--- config.mk ---
export PLATFORM = ihp-sg13g2
export DESIGN_NAME = player_motion_ctrl
export DESIGN_NICKNAME = d
export VERILOG_FILES = /design/src/rtl/player_motion_ctrl.sv
export SDC_FILE = /design/constraint.sdc
export NUM_CORES = 1
export LEC_CHECK = 0
export ABC_AREA = 1
export BUFFER_PORTS_ARGS = -buffer_cell sg13g2_buf_2
export CAP_MARGIN = 40
export CORE_ASPECT_RATIO = 0.75
export CORE_MARGIN = 22
export CORE_UTILIZATION = 25
export CTS_CLUSTER_DIAMETER = 50
export DETAILED_ROUTE_END_ITERATION = 10
export PLACE_DENSITY = 0.53
export RECOVER_POWER = 50
export SLEW_MARGIN = 15
export SYNTH_ARGS = -nofsm -noshare
export SYNTH_HDL_FRONTEND = slang
export SYNTH_SLANG_ARGS = --single-unit
--- constraint.sdc ---
create_clock -name clk -period 4.4 [get_ports clk]
set_input_delay 0.44 -clock clk [delete_from_list [all_inputs] [get_ports clk]]
set_output_delay 0.44 -clock clk [all_outputs]
set_load 0.02 [all_outputs]
--- src/rtl/player_motion_ctrl.sv ---
// player_motion_ctrl: per-frame sprite position, jump FSM and walk animation; optional PLAYER_MOTION_FACING_EN adds facing_left
module player_motion_ctrl #(
    parameter int X_MIN       = 1,
    parameter int X_MAX       = 894,
    parameter int Y_GROUND    = 430,
    parameter int JUMP_HEIGHT = 80,
    parameter int STEP_X      = 2,
    parameter int STEP_Y      = 4,
    parameter int ANIM_DIV    = 8,
    parameter int N_FRAMES    = 4
)(
    input  logic        clk,
    input  logic        rst,
    input  logic        vblnk,
    input  logic        enable,
    input  logic        btn_left,
    input  logic        btn_right,
    input  logic        btn_jump,
    output logic [10:0] xpos,
    output logic [10:0] ypos,
    output logic [1:0]  anim_frame,
    output logic [1:0]  state
`ifdef PLAYER_MOTION_FACING_EN
   ,output logic        facing_left
`endif
);
    typedef enum logic [1:0] {IDLE, WALK, RISE, FALL} state_t;
    localparam int DW = ANIM_DIV > 1 ? $clog2(ANIM_DIV) : 1;
    localparam logic [DW-1:0] DIV_MAX = DW'(ANIM_DIV - 1);
    localparam logic [1:0] FR_MAX = 2'(N_FRAMES - 1);
    localparam logic signed [11:0] XMN = 12'(X_MIN);
    localparam logic signed [11:0] XMX = 12'(X_MAX);
    localparam logic signed [11:0] SX = 12'(STEP_X);
    localparam logic signed [11:0] SY = 12'(STEP_Y);
    localparam logic signed [11:0] YGND = 12'(Y_GROUND);
    localparam logic signed [11:0] YTOP = 12'(Y_GROUND - JUMP_HEIGHT);
    state_t st;
    logic vblnk_d, tick, lr;
    logic [DW-1:0] div_cnt;
    logic signed [11:0] dx, nx, xc, yu, yd;
    assign state = st;
    // frame tick detection and next-position arithmetic in signed 12 bits so edges clamp instead of wrapping
    always_comb begin
        tick = vblnk & ~vblnk_d & enable;
        lr = btn_left ^ btn_right;
        dx = (btn_right & ~btn_left) ? SX : (btn_left & ~btn_right) ? -SX : 12'sd0;
        nx = $signed({1'b0, xpos}) + dx;
        xc = nx < XMN ? XMN : nx > XMX ? XMX : nx;
        yu = $signed({1'b0, ypos}) - SY;
        yd = $signed({1'b0, ypos}) + SY;
    end
    // all motion state advances once per enabled vblank rising edge
    always_ff @(posedge clk) begin
        if (rst) begin
            vblnk_d    <= 1'b0;
            xpos       <= 11'(X_MIN);
            ypos       <= 11'(Y_GROUND);
            anim_frame <= 2'd0;
            div_cnt    <= '0;
            st         <= IDLE;
        end else begin
            vblnk_d <= vblnk;
            if (tick) begin
                xpos <= xc[10:0];
                case (st)
                    IDLE: begin
                        st         <= btn_jump ? RISE : lr ? WALK : IDLE;
                        anim_frame <= 2'd0;
                        div_cnt    <= '0;
                    end
                    WALK: begin
                        st      <= btn_jump ? RISE : lr ? WALK : IDLE;
                        div_cnt <= div_cnt == DIV_MAX ? '0 : div_cnt + 1'b1;
                        if (div_cnt == DIV_MAX) anim_frame <= anim_frame == FR_MAX ? 2'd0 : anim_frame + 2'd1;
                    end
                    RISE: begin
                        ypos <= yu <= YTOP ? YTOP[10:0] : yu[10:0];
                        if (yu <= YTOP) st <= FALL;
                    end
                    FALL: begin
                        ypos <= yd >= YGND ? YGND[10:0] : yd[10:0];
                        if (yd >= YGND) st <= lr ? WALK : IDLE;
                    end
                endcase
            end
        end
    end
`ifdef PLAYER_MOTION_FACING_EN
    // facing follows the last single-direction press seen on an enabled tick
    always_ff @(posedge clk) begin
        if (rst) facing_left <= 1'b0;
        else if (tick && lr) facing_left <= btn_left;
    end
`endif
endmodule

==> results of run 1 <==
## where the power goes
group	internal (mW)	switching (mW)
clock	0.0842	0.0644
sequential	0.345	0.00588
combinational	0.0222	0.0446
total	0.452	0.115
## area by class of cell
cell class / count / area [um2]
tie: 30 / 217.7
clock buffer: 5 / 117.9
inverter: 43 / 243.1
timing repair buffer: 35 / 261.3
fill: 1035 / 10140
multi-input combinational: 215 / 2007
sequential: 28 / 1372
## critical path, cell delays in order
cell and delay, ps:
buf_2 70, inv_4 20, nand2_2 140, xnor2_1 190, nand2_2 90, nand3_1 60
nand2_2 80, nand2_2 40, nand3_1 90, nand2_2 60, nand2_2 60, nand3_1 80
nand2_2 90, nor2b_1 80, a21oi_2 70, nand2_1 60, nand3_1 260, nand2_1 80
nand2_1 70, a21oi_2 70
## metal layers
| layer | vias up | global-route usage, % | part of all wire [%] |
|---|---|---|---|
| Metal1 | 1055 | - | - |
| Metal2 | 825 | 7.522 | 46 |
| Metal3 | 18 | 7.202 | 53 |
| Metal4 | 0 | 0 | 0.98 |
| Metal5 | - | 0 | 0 |
## state kept, by name, indices dropped and copies added, names as in the netlist
register    flops
vblnk_d         1
state           2
ypos           10
xpos           10
anim_frame      2
div_cnt         3
## metrics by stage
stage	utilization, %	hold slack (ps)	instance area (um2)	setup slack (ps)	total power [mW]
global placement	28.90	282.7	4148	2131	0.4234
floorplan	-	264.4	3928	2488	0.4050
global route	29.39	308.8	4218	2038	0.5923
detailed placement	28.90	286.9	4148	2107	0.4234
CTS	29.72	296.8	4266	2257	0.5768
finish	29.39	289.4	4218	2243	0.5674
## cell usage in the layout (no fill, tap or decap), types with 2 or more instances in the layout
cell	netlist	final
xnor2_1	15	15
nand2_2	12	12
tielo	1	2
nand4_1	2	2
nand3_1	15	15
xor2_1	2	2
nor2b_1	5	5
buf_8	1	5
buf_1	3	31
buf_2	0	4
nand2b_1	5	5
inv_2	2	2
a221oi_1	4	4
nand3b_1	6	6
nor3_1	8	8
a21oi_2	8	8
o21ai_1	15	15
nand2_1	63	63
a21o_1	2	2
a21oi_1	23	23
nor2_1	27	27
dfrbpq_1	28	28
inv_1	40	40
tiehi	1	28
## kinds of logic after synthesis
logic type | count (synthesis) | synth area share [%]
buffers and inverters | 50 | 8.914
xor gates and xnor gates | 17 | 6.625
AOI/OAI and AO/OA | 53 | 14.90
DFF | 28 | 36.82
other | 2 | 0.3897
and+or+nand+nor | 145 | 32.34
## how the worst min path moves through the flow
stage                     cells after the start                 endpoint                    start  slack [ps]
after floorplan                               2  div_cnt[2]$_SDFFE_PP0P_  div_cnt[2]$_SDFFE_PP0P_         260
after global placement                        2  div_cnt[2]$_SDFFE_PP0P_  div_cnt[2]$_SDFFE_PP0P_         280
after detailed placement                      2  div_cnt[2]$_SDFFE_PP0P_  div_cnt[2]$_SDFFE_PP0P_         290
after CTS                                     2  div_cnt[2]$_SDFFE_PP0P_  div_cnt[2]$_SDFFE_PP0P_         300
after global routing                          2  div_cnt[2]$_SDFFE_PP0P_  div_cnt[2]$_SDFFE_PP0P_         310
final                                         2  div_cnt[2]$_SDFFE_PP0P_  div_cnt[2]$_SDFFE_PP0P_         290
==> impl_metrics.yaml, run 1 <==
die:
  fp-row-count: 27
  initial_utilization_pct: 25.95
  ios: 33
  taps: 0
  die_area_um2: 27690
  die_height_um: 149.7
  fp.coreArea_um2: 14350
  die_w_um: 185.0
detailed_routing:
  wl_per_cell_um: 20.40
  vias: 1898
  via_per_inst: 5.331
  drt-metal2-wl_um: 3364
  drcViolationCount: 0
  wl_metal4_um: 71
  drt_pass1_iterations: 5
  wirelength_um: 7262
  dr_wl_metal3_um: 3825
  ant_nets: 0
  drt-initial-drc-count: 72
timing:
  maxSlewHeadroom_pct: 87.43
  setup_viol: 0
  tightest_slew_ps: 315.3
  worst_clock_skew_ps: 2.333
  drv_fanout: 0
  min_period_over_period_pct: 49.03
  timing.setup.tns_ps: 0
  rsz0062_at_grt: "false"
  period_minus_slack_ps: 2157
  slew_violations: 0
  finalHoldViolCount: 0
  fmax_mhz: 463.5
power_and_ir_drop:
  p_leak_nw: 635.6
  ir_drop_mv: 1.397
  pwr_density_cell_nw_per_um2: 134.5
layout:
  antenna_cells: 0
  instances_no_fill: 356
  drive_gt1_share_pct: 9.270
  fin_nets: 365
  syn2layout_area_growth_pct: 13.25
clock_tree:
  cts.htree.levels: 2
  insertion_delay_ps: 140
  cts_sinks: 28
  cts_resized: 0
  cts_tree: "built"
  postCtsSetupRepairBufs: 0
  cts_buffer_depth: 2
  hold_buffers: 0
  numCtsBuffers: 5
  clock-root-buffer: "buf_8"
  clk_pin_slew_worst_paths_ps: 30
grt:
  antenna_found_initial: 0
  globalRouteOverflowTotal: 0
  grtUsageTotal_pct: 3.683
  grt_start_max_net_pins: 9
  grt_pass1_vias: 2031
  grt_first_pass_wirelength_um: 11820
synth:
  ys_top_cells_by_area: "dfrbpq_1, nand2_1, inv_1"
  synth_ff_type: "dfrbpq_1"
  syn_avg_cell_area_um2: 12.63
  synthCells: 295
  synth.largest_area_cell: "dfrbpq_1"
  synth_cell_types: 29
  ys_warn_count: 1
  synth_top_area_share_pct: 36.82
  yosysMostFrequentCell: "nand2_1"
  synth_common_cells: "nand2_1, inv_1, dfrbpq_1"
  syn_area_um2: 3725
  ys_seq_area_share_pct: 36.82
  ys_ff_latch: 28
min_path:
  hp-class: "reg -> reg"
worst_setup_path:
  worstSetupPathType: "in -> reg"
  end_kind: "flop"
  worstReg2RegEnd: "xpos[4]$_SDFFE_PP0P_"
  timing.rr.start: "xpos[2]$_SDFFE_PP0P_"
  cp.required_ps: 4420
  crit_arrival_ps: 2170
  critPathCapture: "xpos[4]$_SDFFE_PP0P_"
  startpoint: "btn_right"
  start_kind: "input port"
  r2r_cells: 17
  r2r_slack_ps: 2550
  critPathMaxFanout: 8
place:
  dp.cells: 351
  place_congestion: 0.4906
  port_buffers: 30
  dp_hpwl_um: 5929
outcome:
  status: "finished clean"
run:
  drv_cap: 0
No activity file was read; power rests on OpenSTA's default activity.
==> inputs of run 2 (changes only) <==
--- a/config.mk
+++ b/config.mk
@@ -5,7 +5,7 @@
 export SDC_FILE = /design/constraint.sdc
 export NUM_CORES = 1
 export LEC_CHECK = 0
-export ABC_AREA = 1
+export ABC_AREA = 0
 export BUFFER_PORTS_ARGS = -buffer_cell sg13g2_buf_2
 export CAP_MARGIN = 40
 export CORE_ASPECT_RATIO = 0.75
==> constraint.sdc (replaced) <==
create_clock -name clk -period 2.2 [get_ports clk]
set_input_delay 0.22 -clock clk [delete_from_list [all_inputs] [get_ports clk]]
set_output_delay 0.22 -clock clk [all_outputs]
set_load 0.02 [all_outputs]
==> impl_metrics.yaml, run 2 <==
detailed_routing:
  via_per_inst: 6.184
  wirelength_um: 8490
  drcViolationCount: 0
  drt_pass1_iterations: 4
  ant_nets: 0
  vias: 2152
  drt-initial-drc-count: 128
  wl_per_cell_um: 24.40
power_and_ir_drop:
  p_int_mw: 0.8901
  combPwrFrac_pct: 10.3
  pwr_density_cell_nw_per_um2: 252.3
  ir_drop_mv: 3.874
  power_frac_seq_pct: 63.2
  pwr-share-clk_pct: 26.5
  power_switching_share_pct: 18.56
  p_leak_nw: 673.4
  p_sw_mw: 0.2030
  power.total_mw: 1.094
timing:
  min_period_over_period_pct: 77.24
  drv_fanout: 0
  tightest_slew_ps: 327.3
  slew_violations: 0
  rsz0062_at_grt: "false"
  maxSlewHeadroom_pct: 86.95
  timing.setup.tns_ps: 0
  worst_clock_skew_ps: 5.690
  setup_viol: 0
  period_minus_slack_ps: 1699
  finalHoldViolCount: 0
  fmax_mhz: 588.5
synth:
  ys_top_cells_by_area: "dfrbpq_1, a21oi_1, nor2_1"
  synth_ff_type: "dfrbpq_1"
  synth_cell_types: 35
  syn_area_um2: 3812
  yosysMostFrequentCell: "nor2_1"
  synth_top_area_share_pct: 35.99
  ys_warn_count: 1
  synthCells: 281
  ys_ff_latch: 28
  synth_common_cells: "nor2_1, dfrbpq_1, a21oi_1"
  ys_seq_area_share_pct: 35.99
  syn_avg_cell_area_um2: 13.57
  synth.largest_area_cell: "dfrbpq_1"
die:
  fp-row-count: 28
  fp.coreArea_um2: 15040
  taps: 0
  die_w_um: 186.6
  die_height_um: 150.9
  initial_utilization_pct: 25.35
  die_area_um2: 28160
  ios: 33
clock_tree:
  cts_resized: 0
  cts_tree: "built"
  cts.htree.levels: 2
  hold_buffers: 0
  postCtsSetupRepairBufs: 0
  insertion_delay_ps: 150
  clk_pin_slew_worst_paths_ps: 30
  cts_sinks: 28
  cts_buffer_depth: 2
  clock-root-buffer: "buf_8"
  numCtsBuffers: 5
grt:
  antenna_found_initial: 0
  grtUsageTotal_pct: 4.124
  grt_first_pass_wirelength_um: 13380
  grt_pass1_vias: 2129
  grt_start_max_net_pins: 9
  globalRouteOverflowTotal: 0
place:
  port_buffers: 30
  dp_hpwl_um: 6865
  place_congestion: 0.4858
worst_setup_path:
  start_kind: "flop"
  critPathMaxFanout: 6
  worstSetupPathType: "reg -> reg"
  crit_arrival_ps: 1700
  end_kind: "flop"
  cp.required_ps: 2200
layout:
  n_fill_cell: 1076
  final_common_cell: "buf_1"
  reg_top3: "xpos x10, ypos x10, div_cnt x3"
  final_cell_mix: "buf_1, nor2_1, dfrbpq_1, tiehi, a21oi_1"
  drive_gt1_share_pct: 4.885
  antenna_cells: 0
  fin_nets: 357
  syn2layout_area_growth_pct: 13.71
outcome:
  status: "finished clean"
min_path:
  hp-class: "in -> reg"
run:
  drv_cap: 0
## run 2: cell types whose count changed in the layout (fill, tap and decap cells not counted), sizes merged, moves of 6 or more
cell,delta
inv,-29
xnor2,-11
a22oi,+14
nand2,-58
o21ai,+8
a21o,+7
and3,+7
nor4,+6
buf,+14
and2,+16
## run 2: path summary, 6_finish.rpt
check        slack, ps            startpoint                   end  depth (start not counted)
max                500  xpos[2]$_SDFFE_PP0P_  xpos[6]$_SDFFE_PP0P_                          8
min                240                 vblnk    vblnk_d$_SDFF_PP0_                          2
max reg2reg        500  xpos[2]$_SDFFE_PP0P_  xpos[6]$_SDFFE_PP0P_                          8
min reg2reg        300  ypos[1]$_SDFFE_PP1P_  ypos[1]$_SDFFE_PP1P_                          1
## run 2: cell families (layout without fill, tap and decap cells)
logic type	after synthesis	count (layout)	synth area share, %
AO/OA/AOI/OAI	79	79	21.41
XOR/XNOR	6	6	2.285
buffers and inverters	29	68	6.284
flip-flops	28	28	35.99
multiplexers	2	2	0.9521
other	2	30	0.3808
AND/OR/NAND/NOR	135	135	32.70
## run 2: through the flow
step | hold slack (ps) | area, um2 | cells | utilization [%] | setup slack [ps]
6_report | 243.3 | 4335 | 348 | 28.82 | 500.6
4_1_cts | 232.9 | 4380 | 348 | 29.13 | 492.6
3_3_place_gp | 288.1 | 4262 | 343 | 28.34 | 562.4
2_1_floorplan | 310.1 | 4015 | 309 | - | 703.7
5_1_grt | 235.5 | 4335 | 348 | 28.82 | 335.7
3_5_place_dp | 287.1 | 4262 | 343 | 28.34 | 508.8
## run 2: layout make-up
type | count | area [um2] | share of cell area (%)
Multi-Input combinational cell | 222 | 2186 | 50.44
Sequential cell | 28 | 1372 | 31.65
Timing Repair Buffer | 49 | 364.7 | 8.414
Tie cell | 30 | 217.7 | 5.023
Clock buffer | 5 | 117.9 | 2.721
Inverter | 14 | 76.20 | 1.758
## run 2: routing by layer
metal | routed length, um | GRT usage, % | share of wire [%]
Metal5 | 0 | 0 | 0
Metal2 | 4162 | 9.213 | 49
Metal4 | 176 | 0.03314 | 2.1
Metal3 | 4151 | 7.441 | 49
## run 2: worst max-delay path: stages, from the launching register on
cell and delay [ps]:
dfrbpq_1 200, buf_1 140, and3_2 190, nand4_1 140, a21o_1 150, a221oi_1 180, a21o_2 170, nand3_1 220
a221oi_1 180
## run 2: power by group through the flow
stage	registers (mW)	logic (mW)	clock network, mW
5_1_grt	0.692	0.126	0.317
4_1_cts	0.691	0.115	0.301
2_1_floorplan	0.701	0.0766	0
3_5_place_dp	0.698	0.115	0
3_3_place_gp	0.698	0.114	0
6_report	0.691	0.113	0.290
